File: src/rtl/stopwatch_pkg.sv
// Shared types and default constants for the stopwatch control stage.
package stopwatch_pkg;

  localparam int unsigned DefaultClkHz          = 10_000_000;
  localparam int unsigned DefaultDebounceCycles = 200_000;
  localparam int unsigned DefaultCntW           = 24;

  typedef enum logic [1:0] {
    StClear,
    StIdle,
    StRun,
    StPause
  } state_e;

endpackage

File: src/rtl/stopwatch_ctrl_if.sv
// Button inputs and seconds-counter control outputs of the stopwatch control stage.
interface stopwatch_ctrl_if
  import stopwatch_pkg::*;
#(
  parameter int unsigned CNT_W = DefaultCntW
);

  logic             btn_start_n;
  logic             btn_clr_n;
  logic             start_stop_reg;
  logic [CNT_W-1:0] count;
  logic             count_enable;
  logic             clear_n;

  modport master (
    input  btn_start_n,
    input  btn_clr_n,
    output start_stop_reg,
    output count,
    output count_enable,
    output clear_n
  );

  modport slave (
    output btn_start_n,
    output btn_clr_n,
    input  start_stop_reg,
    input  count,
    input  count_enable,
    input  clear_n
  );

endinterface

File: src/rtl/btn_debounce.sv
// Synchronises and debounces one active-low push-button; pulses press for one cycle
// on each accepted release-to-pressed transition.
module btn_debounce
  import stopwatch_pkg::*;
#(
  parameter int unsigned DEBOUNCE_CYCLES = DefaultDebounceCycles
) (
  input  logic clk,
  input  logic reset,
  input  logic btn_n,
  output logic press
);

  localparam int unsigned     CntW    = $clog2(DEBOUNCE_CYCLES + 1);
  localparam logic [CntW-1:0] CntLast = CntW'(DEBOUNCE_CYCLES - 1);

  logic            sync1_q, sync2_q;
  logic            level_q, level_d;
  logic            level_dly_q;
  logic            press_q;
  logic [CntW-1:0] cnt_q, cnt_d;

  // Counter restarts on every agreeing sample and on acceptance, so it tops out at
  // DEBOUNCE_CYCLES-1 and can never wrap.
  always_comb begin
    level_d = level_q;
    cnt_d   = '0;
    if (sync2_q != level_q) begin
      if (cnt_q == CntLast) begin
        level_d = sync2_q;
      end else begin
        cnt_d = cnt_q + 1'b1;
      end
    end
  end

  always_ff @(posedge clk or posedge reset) begin
    if (reset) begin
      sync1_q     <= 1'b1;
      sync2_q     <= 1'b1;
      level_q     <= 1'b1;
      level_dly_q <= 1'b1;
      press_q     <= 1'b0;
      cnt_q       <= '0;
    end else begin
      sync1_q     <= btn_n;
      sync2_q     <= sync1_q;
      level_q     <= level_d;
      level_dly_q <= level_q;
      press_q     <= level_dly_q & ~level_q;
      cnt_q       <= cnt_d;
    end
  end

  assign press = press_q;

endmodule

File: src/rtl/stopwatch_ctrl.sv
// Start/pause FSM and one-second timebase driving the seconds BCD counter.
module stopwatch_ctrl
  import stopwatch_pkg::*;
#(
  parameter int unsigned CLK_HZ          = DefaultClkHz,
  parameter int unsigned DEBOUNCE_CYCLES = DefaultDebounceCycles,
  parameter int unsigned CNT_W           = DefaultCntW
) (
  input logic             clk,
  input logic             reset,
  stopwatch_ctrl_if.master bus
);

  localparam logic [CNT_W-1:0] Reload = CNT_W'(CLK_HZ - 1);

  state_e           state_q, state_d;
  logic [CNT_W-1:0] count_q, count_d;
  logic             start_press, clr_press;
  logic             clear_n, count_enable, start_stop_reg;

  btn_debounce #(
    .DEBOUNCE_CYCLES(DEBOUNCE_CYCLES)
  ) u_start_db (
    .clk  (clk),
    .reset(reset),
    .btn_n(bus.btn_start_n),
    .press(start_press)
  );

  btn_debounce #(
    .DEBOUNCE_CYCLES(DEBOUNCE_CYCLES)
  ) u_clr_db (
    .clk  (clk),
    .reset(reset),
    .btn_n(bus.btn_clr_n),
    .press(clr_press)
  );

  // Clear has priority over start; presses during the clear cycle are dropped.
  always_comb begin
    state_d = state_q;
    unique case (state_q)
      StClear: state_d = StIdle;
      StIdle: begin
        if (clr_press)        state_d = StClear;
        else if (start_press) state_d = StRun;
      end
      StRun: begin
        if (clr_press)        state_d = StClear;
        else if (start_press) state_d = StPause;
      end
      StPause: begin
        if (clr_press)        state_d = StClear;
        else if (start_press) state_d = StRun;
      end
      default: state_d = StClear;
    endcase
  end

  // Reloading on entry to clear keeps count nonzero while clear_n is low.
  always_comb begin
    count_d = count_q;
    unique case (state_q)
      StRun:   count_d = (count_q == '0) ? Reload : count_q - 1'b1;
      StPause: count_d = count_q;
      default: count_d = Reload;
    endcase
    if (state_d == StClear) count_d = Reload;
  end

  always_ff @(posedge clk or posedge reset) begin
    if (reset) begin
      state_q <= StClear;
      count_q <= Reload;
    end else begin
      state_q <= state_d;
      count_q <= count_d;
    end
  end

  always_comb begin
    clear_n        = 1'b1;
    count_enable   = 1'b0;
    start_stop_reg = 1'b0;
    unique case (state_q)
      StClear: begin
        clear_n      = 1'b0;
        count_enable = 1'b1;
      end
      StRun: begin
        count_enable   = 1'b1;
        start_stop_reg = 1'b1;
      end
      StIdle, StPause: ;
      default: ;
    endcase
  end

  assign bus.clear_n        = clear_n;
  assign bus.count_enable   = count_enable;
  assign bus.start_stop_reg = start_stop_reg;
  assign bus.count          = count_q;

endmodule
File: src/flat_wrapper.sv
// flat-port wrapper written by rule: the top's interface ports become plain ports
module stopwatch_ctrl_flat import stopwatch_pkg::*;
#(
  parameter int unsigned CLK_HZ          = DefaultClkHz,
  parameter int unsigned DEBOUNCE_CYCLES = DefaultDebounceCycles,
  parameter int unsigned CNT_W           = DefaultCntW
)
  (clk, reset, bus_btn_start_n, bus_btn_clr_n, bus_start_stop_reg, bus_count, bus_count_enable, bus_clear_n);
  stopwatch_ctrl_if #(.CNT_W(CNT_W)) bus_i ();
  input logic clk;
  input logic reset;
  input wire logic [$bits(bus_i.btn_start_n)-1:0] bus_btn_start_n;
  input wire logic [$bits(bus_i.btn_clr_n)-1:0] bus_btn_clr_n;
  output wire logic [$bits(bus_i.start_stop_reg)-1:0] bus_start_stop_reg;
  output wire logic [$bits(bus_i.count)-1:0] bus_count;
  output wire logic [$bits(bus_i.count_enable)-1:0] bus_count_enable;
  output wire logic [$bits(bus_i.clear_n)-1:0] bus_clear_n;
  assign bus_i.btn_start_n = bus_btn_start_n;
  assign bus_i.btn_clr_n = bus_btn_clr_n;
  assign bus_start_stop_reg = bus_i.start_stop_reg;
  assign bus_count = bus_i.count;
  assign bus_count_enable = bus_i.count_enable;
  assign bus_clear_n = bus_i.clear_n;
  stopwatch_ctrl #(.CLK_HZ(CLK_HZ), .DEBOUNCE_CYCLES(DEBOUNCE_CYCLES), .CNT_W(CNT_W)) u_core (.clk(clk), .reset(reset), .bus(bus_i));
endmodule
File: config.mk
export PLATFORM = ihp-sg13g2
export DESIGN_NAME = stopwatch_ctrl_flat
export DESIGN_NICKNAME = d
export VERILOG_FILES = /design/src/rtl/stopwatch_pkg.sv /design/src/rtl/stopwatch_ctrl_if.sv /design/src/rtl/btn_debounce.sv /design/src/rtl/stopwatch_ctrl.sv /design/src/flat_wrapper.sv
export SDC_FILE = /design/constraint.sdc
export NUM_CORES = 1
export LEC_CHECK = 0
export BUFFER_PORTS_ARGS = -buffer_cell sg13g2_buf_4
export CORE_MARGIN = 20
export CORE_UTILIZATION = 58
export CTS_CLUSTER_SIZE = 7
export DETAILED_ROUTE_END_ITERATION = 8
export PLACE_DENSITY = 0.81
export REMOVE_ABC_BUFFERS = 1
export SYNTH_ARGS = -nofsm -noshare
export SYNTH_HDL_FRONTEND = slang
export SYNTH_SLANG_ARGS = --single-unit
File: constraint.sdc
create_clock -name clk -period 2.8 [get_ports clk]
set_clock_uncertainty 0.15 [all_clocks]
set_input_delay 0.56 -clock clk [delete_from_list [all_inputs] [get_ports clk]]
set_output_delay 0.56 -clock clk [all_outputs]
set_load 0.005 [all_outputs]
==> summary.md, run 1 <==
| Metric | Value |
|---|---|
| Synth Area per Inst | `17.78 µm²` |
| Vias per Instance | `6.195` |
| Worst endpoint required time | `2.85 ns` |
| Cells after Synth | `347` |
| Tap cells | `0` |
| VDD IR max | `6.241 mV` |
| Yosys warns | `1` |
| FMAX | `620.0 MHz` |
| Total GRT Usage | `0.06668` |
| GPL Wtd Cong | `0.4695` |
| Clock latency at the later pin of the worst-skew pair | `0.33 ns` |
| Post-synthesis cell type count | `27` |
| CTS Hold Buffers Added | `0` |
| Slowest stage cell, crit path | `nand4_1` |
| CTS tree | `done` |
| First drt pass iteration count | `4` |
| Grt Metal3 use | `0.1013` |
| Worst slew pin tran | `0.4100 ns` |
| WL Metal2 | `4.970 mm` |
| Vias | `2577` |
| Fillers | `442` |
| RSZ-0062 raised after global routing | `false` |
| First-pass GRT wire length | `15.59 mm` |
| DRC Markers | `0` |
| Worst rel slew slack | `0.8365` |
| Ranking of synthesized cells by instance count | `72 x dfrbpq_1, 56 x nor2_1, 28 x inv_1` |
| Yosys top cell area share | `0.5716` |
| Setup TNS | `0 ns` |
| Critical Path End Type | `register` |
| Fin nets | `414` |
| Placed Area | `6706 µm²` |
| Sequential share of the synthesized area | `0.5716` |
| ANT nets after route | `0` |
| Metal4 wire len | `229 µm` |
| Minimum clock period | `1.613 ns` |
| Grt ovf | `0` |
| Crit Path Max Fanout | `8` |
| Total power | `2.138 mW` |
| DRT Wirelength | `9.149 mm` |
| Clock-pin transition on the worst setup and hold timing paths | `0.03 ns` |
| Final setup viols | `0` |
| Initial DRC count | `231` |
| Synth Register Bits | `72` |
| CTS max path bufs | `2` |
| CTS Buf Count | `17` |
| Top Ports | `31` |
| Die width | `143.1 µm` |
| Top FF cell, synth | `dfrbpq_1` |
| Ratio of cells with drive above 1 in the final layout | `0.1322` |
| Setup bufs post-CTS | `0` |
| Largest incremental delay on the critical path | `0.33 ns` |
| Initial Utilization | `0.6113` |
| Total of max-cap violations | `0` |
| Antenna Cells | `0` |
| Metal3 Wirelength | `3.948 mm` |
| DP HPWL | `6.882 mm` |
| Most common cell in the synthesized netlist | `dfrbpq_1` |
| Failing checks | `fanout limit` |
| FP Rows | `26` |
| Layout area overhead | `15.73%` |
| Largest net degree at the start of global routing | `17` |
| Kind of critical path | `register to register` |
| H-Tree Depth | `4` |
| Pwr dens | `299.4 nW/µm²` |
| Core area | `10100 µm²` |
| Top Usage Layer GRT | `Metal2` |
| Clock Sinks | `72` |
| Post-cts sizing count | `0` |
| Lkg Pwr | `228.0 nW` |
| I/O Buffers | `30` |
| Design area | `7141 µm²` |
| Mapped Area | `6171 µm²` |
| Crit-path cells | `nand3b_1 > nor3_1 > buf_1 > nand4_1 > nand4_1 > a21oi_1` |
| Die height | `143.1 µm` |
| Status | `finished with violations` |
| Synth area leaders | `dfrbpq_1 57%, nor2_1 6.6%, xnor2_1 5.4%` |
| Fin Hold WS | `0.04315 ns` |
| Routing usage on Metal4 | `0` |
| Max-fanout violation count | `1` |
| Fin crit share | `0.5760` |
| Final Max Tran Viols | `0` |
| Die area | `20490 µm²` |
| Initial antenna violation count | `0` |
| Critical path arrival | `1.67 ns` |
| CP Launch Type | `register` |
| Worst Hold Class | `register to register` |
| Metal2 track demand over resource | `0.1741` |
| Top cell type by total area after synthesis | `dfrbpq_1` |
| Most numerous cell on the critical path | `nand4_1` |
| DR WL/cell | `21.99 µm` |
| Fin. Hold Viols | `0` |
| Root Driver | `buf_4` |
| Core Util, Final | `0.7074` |
| Number of global-route vias before repair | `2649` |
cells by family (layout without fill, tap and decap cells):
kind of cell           count (synthesis)  after routing  synth area share
buffers and inverters                 35            104           0.03352
AO/OA/AOI/OAI                         28             28           0.04116
multiplexers                           2              2          0.005881
AND/OR/NAND/NOR                      166            166            0.2443
XOR/XNOR                              44             44            0.1035
flip-flops                            72             72            0.5716
power by group:
part / internal, mW / switching (mW) / total (mW)
registers: 1.40 / 0.00540 / 1.40
clock network: 0.438 / 0.267 / 0.705
logic: 0.00965 / 0.0213 / 0.0310
metrics by stage:
stage / cells / setup WS, ns
2_1_floorplan: 340 / 0.6277
3_3_place_gp: 391 / 1.249
3_5_place_dp: 391 / 1.196
4_1_cts: 416 / 1.191
5_1_grt: 416 / 1.002
6_report: 416 / 1.187
state kept, by name, indices dropped and copies added (netlist names):
signal and count:
u_core.u_clr_db.level_q 1, u_core.u_clr_db.cnt_q 18, u_core.u_clr_db.sync1_q 1, u_core.bus.count 24, u_core.state_q 2, u_core.u_clr_db.sync2_q 1, u_core.u_start_db.cnt_q 18, u_core.u_start_db.press 1
u_core.u_start_db.level_q 1, u_core.u_clr_db.level_dly_q 1, u_core.u_start_db.sync2_q 1, u_core.u_start_db.level_dly_q 1, u_core.u_start_db.sync1_q 1, u_core.u_clr_db.press 1
cells in the final DEF (no fill, tap or decap), types with 2 or more instances in the layout:
cell type	synthesis	routed
inv_1	28	36
xor2_1	21	21
nor2b_1	6	6
nor2_1	56	56
nand2b_1	9	9
nand3_1	15	15
or2_1	2	2
or4_1	2	2
nor4_1	3	3
nand2_1	23	23
a21oi_1	16	16
nor3_1	9	9
nand3b_1	5	5
buf_8	0	16
and2_1	6	6
dfrbpq_1	72	72
xnor2_1	23	23
buf_1	5	20
nor4_2	4	4
mux2_1	2	2
and4_1	2	2
nand4_1	20	20
o21ai_1	12	12
buf_4	0	31
worst max-delay path: cells and delay by family, from the launching register on:
family / cells / cell delay [ns]
compound gates: 1 / 0.09
buf+inv: 1 / 0.21
flops: 1 / 0.21
simple gates: 4 / 0.83
metal layers:
metal,vias to the layer above,share of wire
Metal2,1172,0.54
Metal5,-,0
Metal3,61,0.43
Metal1,1344,-
Metal4,0,0.025
cell type report:
class | count | area (µm²) | share of cell area
clock buffer | 17 | 391.9 | 0.05488
clock inverter | 8 | 43.55 | 0.006098
inverter | 28 | 152.4 | 0.02134
multi-input combinational | 240 | 2437 | 0.3412
sequential | 72 | 3527 | 0.4939
timing repair buffer | 51 | 589.7 | 0.08257
path summary, 6_finish.rpt:
| check | from | to | slack (ns) | cells past startpoint |
|---|---|---|---|---|
| max in group asynchronous | reset | u_core.u_clr_db.cnt_q[8] | 1.64 | 4 |
| max | u_core.bus.count[8] | u_core.bus.count[17] | 1.19 | 6 |
| min in group asynchronous | reset | u_core.u_start_db.cnt_q[8] | 0.38 | 2 |
| min reg2reg | u_core.u_clr_db.sync1_q | u_core.u_clr_db.sync2_q | 0.04 | 0 |
| min | u_core.u_clr_db.sync1_q | u_core.u_clr_db.sync2_q | 0.04 | 0 |
| max reg2reg | u_core.bus.count[8] | u_core.bus.count[17] | 1.19 | 6 |
(Power assumes the default switching activity.)
==> inputs of run 2 (changes only) <==
Settings changed: ABC_AREA from default to 1.
Clock period 2.8 ns to 1.6 ns, I/O delays scaled along.
==> run 2 against run 1 <==
The run ends with fanout limit, setup timing unresolved. Synthesized cell count rose by 7.8%. Combinational power up 150%. Worst setup slack worse by 1.3 ns. Sequential power grew 75%. Count of clock-buffer cells in the layout did not move. Largest cell class unchanged. Highest routed layer is now Metal5.
==> summary.md, run 2 <==
| Metric | Value |
|---|---|
| Fin. Hold Viols | `0` |
| Worst endpoint required time | `1.65 ns` |
| Clock latency at the later pin of the worst-skew pair | `0.33 ns` |
| Crit-path cells | `nand3_1 > nor2b_2 > nand2_2 > nor2b_2 > nand2_2 > nor4_2 > buf_1 > nand3_1 > nor3_2 > nand4_1 > a21oi_1` |
| Vias | `3203` |
| Antenna Cells | `0` |
| Tap cells | `0` |
| I/O Buffers | `30` |
| Pwr dens | `472.3 nW/µm²` |
| Sequential share of the synthesized area | `0.5791` |
| VDD IR max | `6.599 mV` |
| RSZ-0062 raised after global routing | `true` |
| Synth area leaders | `dfrbpq_1 58%, nor2_1 6.0%, nor3_1 5.5%` |
| Lkg Pwr | `190.6 nW` |
| Number of global-route vias before repair | `3076` |
| Critical Path End Type | `register` |
| Slowest stage cell, crit path | `dfrbpq_1` |
| Fin crit share | `1.073` |
| Final Max Tran Viols | `0` |
| Initial DRC count | `294` |
| Die width | `142.5 µm` |
| Setup TNS | `-0.6885 ns` |
| CTS max path bufs | `2` |
| Top FF cell, synth | `dfrbpq_1` |
| Die area | `20300 µm²` |
| Layout area overhead | `31.25%` |
| Worst rel slew slack | `0.8796` |
| Root Driver | `buf_4` |
| Status | `finished with violations` |
| Post-synthesis cell type count | `30` |
| Mapped Area | `6091 µm²` |
| Final setup viols | `15` |
| Total GRT Usage | `0.08349` |
| Core area | `10050 µm²` |
| CTS tree | `done` |
| Minimum clock period | `1.716 ns` |
| ANT nets after route | `0` |
| Clock-pin transition on the worst setup and hold timing paths | `0.03 ns` |
| Total of max-cap violations | `0` |
| Placed Area | `6789 µm²` |
| DR WL/cell | `23.31 µm` |
| Worst slew pin tran | `0.3018 ns` |
| Core Util, Final | `0.7956` |
| Most frequent cells in the layout | `91 x buf_1, 68 x dfrbpq_1, 64 x inv_1, 41 x nor2_1, 31 x buf_4` |
| Largest net degree at the start of global routing | `17` |
| Max FFs per register | `24` |
| Design area | `7994 µm²` |
| H-Tree Depth | `4` |
| Final setup margin | `-0.1164 ns` |
| FP Rows | `26` |
| Most common cell after layout, fill and taps aside | `buf_1` |
| GPL Wtd Cong | `0.4683` |
| Initial Utilization | `0.6062` |
| Worst Hold Class | `register to register` |
| Top cell type by total area after synthesis | `dfrbpq_1` |
| Clock Sinks | `72` |
| Initial antenna violation count | `0` |
| Largest incremental delay on the critical path | `0.19 ns` |
| CP Launch Type | `register` |
| Ranking of synthesized cells by instance count | `72 x dfrbpq_1, 59 x inv_1, 50 x nor2_1` |
| Vias per Instance | `5.987` |
| Die height | `142.5 µm` |
| Synth Register Bits | `72` |
| Cells after Synth | `374` |
| Most common cell in the synthesized netlist | `dfrbpq_1` |
| Top Ports | `31` |
| DRC Markers | `0` |
| FMAX | `582.6 MHz` |
| CTS Buf Count | `17` |
| DP HPWL | `7.668 mm` |
| Critical path arrival | `1.77 ns` |
| First drt pass iteration count | `4` |
| Yosys warns | `1` |
| First-pass GRT wire length | `18.99 mm` |
| DRT Wirelength | `12.47 mm` |
| Synth Area per Inst | `16.29 µm²` |
| Fin nets | `533` |
| Kind of critical path | `register to register` |
| Worst slack, placed | `-0.05425 ns` |
| Yosys top cell area share | `0.5791` |
| Crit Path Max Fanout | `4` |
| Grt ovf | `0` |
| Failing checks | `fanout limit, setup timing` |
| Ratio of cells with drive above 1 in the final layout | `0.2355` |
| Max-fanout violation count | `1` |
-- run 2: worst paths after layout --
kind | to | slack [ns] | start | cells after the start
max | u_core.u_start_db.cnt_q[17] | -0.12 | u_core.u_start_db.cnt_q[0] | 11
min | u_core.u_start_db.sync2_q | 0.04 | u_core.u_start_db.sync1_q | 0
max reg2reg | u_core.u_start_db.cnt_q[17] | -0.12 | u_core.u_start_db.cnt_q[0] | 11
min reg2reg | u_core.u_start_db.sync2_q | 0.04 | u_core.u_start_db.sync1_q | 0
max in group asynchronous | u_core.bus.count[3] | 0.72 | reset | 4
min in group asynchronous | u_core.u_clr_db.cnt_q[11] | 0.31 | reset | 3
-- run 2: final cells by class --
cell class / instances / area, µm²
repair buffers: 141 / 1350
flip-flops and latches: 72 / 3534
clock buffers: 17 / 391.9
fillers: 368 / 2054
multi-input cells: 234 / 2312
clock inverters: 8 / 43.55
inverters: 63 / 362.9
-- run 2: power by group --
group	internal (mW)	switching [mW]
Clock	0.767	0.484
Combinational	0.0281	0.0487
Sequential	2.44	0.00503
-- run 2: kinds of logic after synthesis --
group,Yosys count,share of synthesized area
AO/OA/AOI/OAI,39,0.05867
AND/OR/NAND/NOR,186,0.2723
flip-flops,72,0.5791
multiplexers,1,0.002979
buffers and inverters,68,0.06792
XOR/XNOR,8,0.01906
-- run 2: routing by layer --
metal   routed length, µm  part of all wire  global-route usage
Metal5                 25            0.0020                   0
Metal4                704             0.056            0.005364
Metal3               4969              0.40              0.1172
Metal2               6770              0.54              0.2255
-- run 2: worst max-delay path, delay by kind of cell (launching register included) --
kind                   cells  cell delay [ns]
buffers and inverters      1             0.13
AND/OR/NAND/NOR            9             1.03
flip-flops                 1             0.19
AO/OA/AOI/OAI              1             0.09
-- run 2: repair_timing --
action,4_1_cts,5_1_grt
pin swaps,14,22
setup buffers,48,34
hold buffers,2,0
endpoints found under the setup margin,18,34
endpoints found under the hold margin,2,0
gates resized for setup,11,49
-- run 2: per-stage QoR --
stage	power (mW)	hold slack (ns)	instances
2_1_floorplan	2.505	0.03358	369
3_3_place_gp	2.526	0.03534	441
3_5_place_dp	2.529	0.03854	441
4_1_cts	3.778	0.04626	516
5_1_grt	3.872	0.04860	535
6_report	3.776	0.04412	535
==> inputs of run 3 (changes only) <==
==> constraint.sdc (replaced) <==
create_clock -name clk -period 1.6 [get_ports clk]
set_clock_uncertainty 0.15 [all_clocks]
set_input_delay 0.16 -clock clk [delete_from_list [all_inputs] [get_ports clk]]
set_output_delay 0.16 -clock clk [all_outputs]
set_load 0.005 [all_outputs]
==> run 3 against run 2 <==
The flow still finishes with violations (fanout limit, setup timing). Cell count unchanged. Global-route usage up 0.29 points. Via count up 1.1%. First-iteration DRC count down 27%. Critical path type unchanged.
==> summary.md, run 3 (synthesis results as in run 2) <==
| Metric | Value |
|---|---|
| Failing checks | `fanout limit, setup timing` |
| FMAX | `567.9 MHz` |
| Root Driver | `buf_4` |
| Max-fanout violation count | `1` |
| Clock latency at the later pin of the worst-skew pair | `0.34 ns` |
| Max FFs per register | `24` |
| Initial antenna violation count | `0` |
| Worst rel slew slack | `0.8835` |
| Clock Sinks | `72` |
| Fin Hold WS | `0.04820 ns` |
| Storage element area | `3542 µm²` |
| Worst endpoint required time | `1.67 ns` |
| Layout area overhead | `30.32%` |
| CTS Buf Count | `17` |
| Status | `finished with violations` |
| Largest net degree at the start of global routing | `17` |
| Critical Path End Type | `register` |
| Fin crit share | `1.101` |
| Kind of critical path | `register to register` |
| Critical path arrival | `1.83 ns` |
| VDD IR max | `4.435 mV` |
| Fin nets | `533` |
| DR WL/cell | `23.48 µm` |
| GPL Wtd Cong | `0.4684` |
| Vias | `3238` |
| Number of global-route vias before repair | `3156` |
| DRC Markers | `0` |
| Die width | `142.5 µm` |
| Vias per Instance | `6.052` |
| Core area | `10050 µm²` |
| Pwr dens | `477.7 nW/µm²` |
| Lkg Pwr | `191.5 nW` |
| CP Launch Type | `register` |
| ANT nets after route | `0` |
| First drt pass iteration count | `4` |
| FP Rows | `26` |
| Total GRT Usage | `0.08642` |
| DP Cell Count | `442` |
| Fillers | `380` |
| Tap cells | `0` |
| Initial Utilization | `0.6062` |
| Crit Path Max Fanout | `5` |
| Antenna Cells | `0` |
| Die height | `142.5 µm` |
| DP HPWL | `7.501 mm` |
| Total of max-cap violations | `0` |
| CTS tree | `done` |
| Post-Layout Cell Count | `535` |
| Ratio of cells with drive above 1 in the final layout | `0.2168` |
| Most common cell after layout, fill and taps aside | `buf_1` |
| I/O Buffers | `30` |
| Die area | `20300 µm²` |
| Final Max Tran Viols | `0` |
| Grt ovf | `0` |
| Area of the multi-input gates | `2270 µm²` |
| Top Ports | `31` |
| Fin. Hold Viols | `0` |
| Final setup margin | `-0.1609 ns` |
| First-pass GRT wire length | `19.49 mm` |
| Minimum clock period | `1.761 ns` |
| Worst Hold Class | `register to register` |
| H-Tree Depth | `4` |
| DRT Wirelength | `12.56 mm` |
| Worst slew pin tran | `0.2922 ns` |
| Most frequent cells in the layout | `94 x buf_1, 64 x inv_1, 64 x dfrbpq_1, 43 x nor2_1, 32 x buf_4` |
| CTS max path bufs | `2` |
| Final setup viols | `23` |
| Initial DRC count | `214` |
| RSZ-0062 raised after global routing | `true` |
| Clock-pin transition on the worst setup and hold timing paths | `0.04 ns` |
-- run 3: path summary, 6_finish.rpt --
kind | from | end | slack [ns] | cells after the start
min | u_core.u_clr_db.sync1_q | u_core.u_clr_db.sync2_q | 0.05 | 0
max in group asynchronous | reset | u_core.bus.count[18] | 0.49 | 5
max | u_core.bus.count[4] | u_core.bus.count[23] | -0.16 | 14
max reg2reg | u_core.bus.count[4] | u_core.bus.count[23] | -0.16 | 14
min in group asynchronous | reset | u_core.u_clr_db.cnt_q[7] | 0.38 | 3
min reg2reg | u_core.u_clr_db.sync1_q | u_core.u_clr_db.sync2_q | 0.05 | 0
-- run 3: what timing repair did --
item / CTS / global route
gates resized for setup: 8 / 38
setup buffers: 67 / 22
hold endpoints to repair: 5 / 0
endpoints found under the setup margin: 14 / 36
pin swaps: 8 / 21
hold buffers: 3 / 0
-- run 3: metal layers --
layer   vias up  GRT usage  wire length [µm]
Metal2     1469     0.2241              6513
Metal1     1589          -                 -
Metal5        -          0                24
Metal4        4    0.01353              1055
Metal3      176     0.1223              4970
-- run 3: power by group --
group | switching (mW) | internal (mW)
registers | 0.00612 | 2.44
logic | 0.0450 | 0.0244
clock network | 0.504 | 0.768
-- run 3: cell type report --
cell class              instances  area share
repair buffers                141      0.1673
inverters                      63     0.04571
multi-input cells             234      0.2859
clock buffers                  17     0.04937
flip-flops and latches         72      0.4462
clock inverters                 8    0.005486
-- run 3: stage by stage --
| stage | instance area (µm²) | power [mW] | setup WS [ns] | setup TNS, ns | utilization |
|---|---|---|---|---|---|
| after floorplan | 6031 | 2.505 | -0.1723 | -12.65 | - |
| after global placement | 6802 | 2.527 | 0.02421 | 0 | 0.6770 |
| after detailed placement | 6802 | 2.529 | -0.06337 | -0.2088 | 0.6770 |
| after CTS | 7796 | 3.785 | -0.01731 | -0.03005 | 0.7759 |
| after global routing | 7938 | 3.888 | -0.2382 | -4.264 | 0.7900 |
| final | 7938 | 3.792 | -0.1609 | -2.201 | 0.7900 |
-- run 3: worst max-delay path, cell delays in order (launching register included) --
cell and delay, ns:
dfrbpq_1 0.20, inv_2 0.05, nor3_2 0.10, nand2_2 0.07, nor4_2 0.17, buf_1 0.12, nand2_2 0.06, nor2_2 0.06
nand3_1 0.13, nor2b_2 0.09, nand4_1 0.15, nand2_2 0.09, inv_4 0.03, nor2_2 0.11, nor2_1 0.07
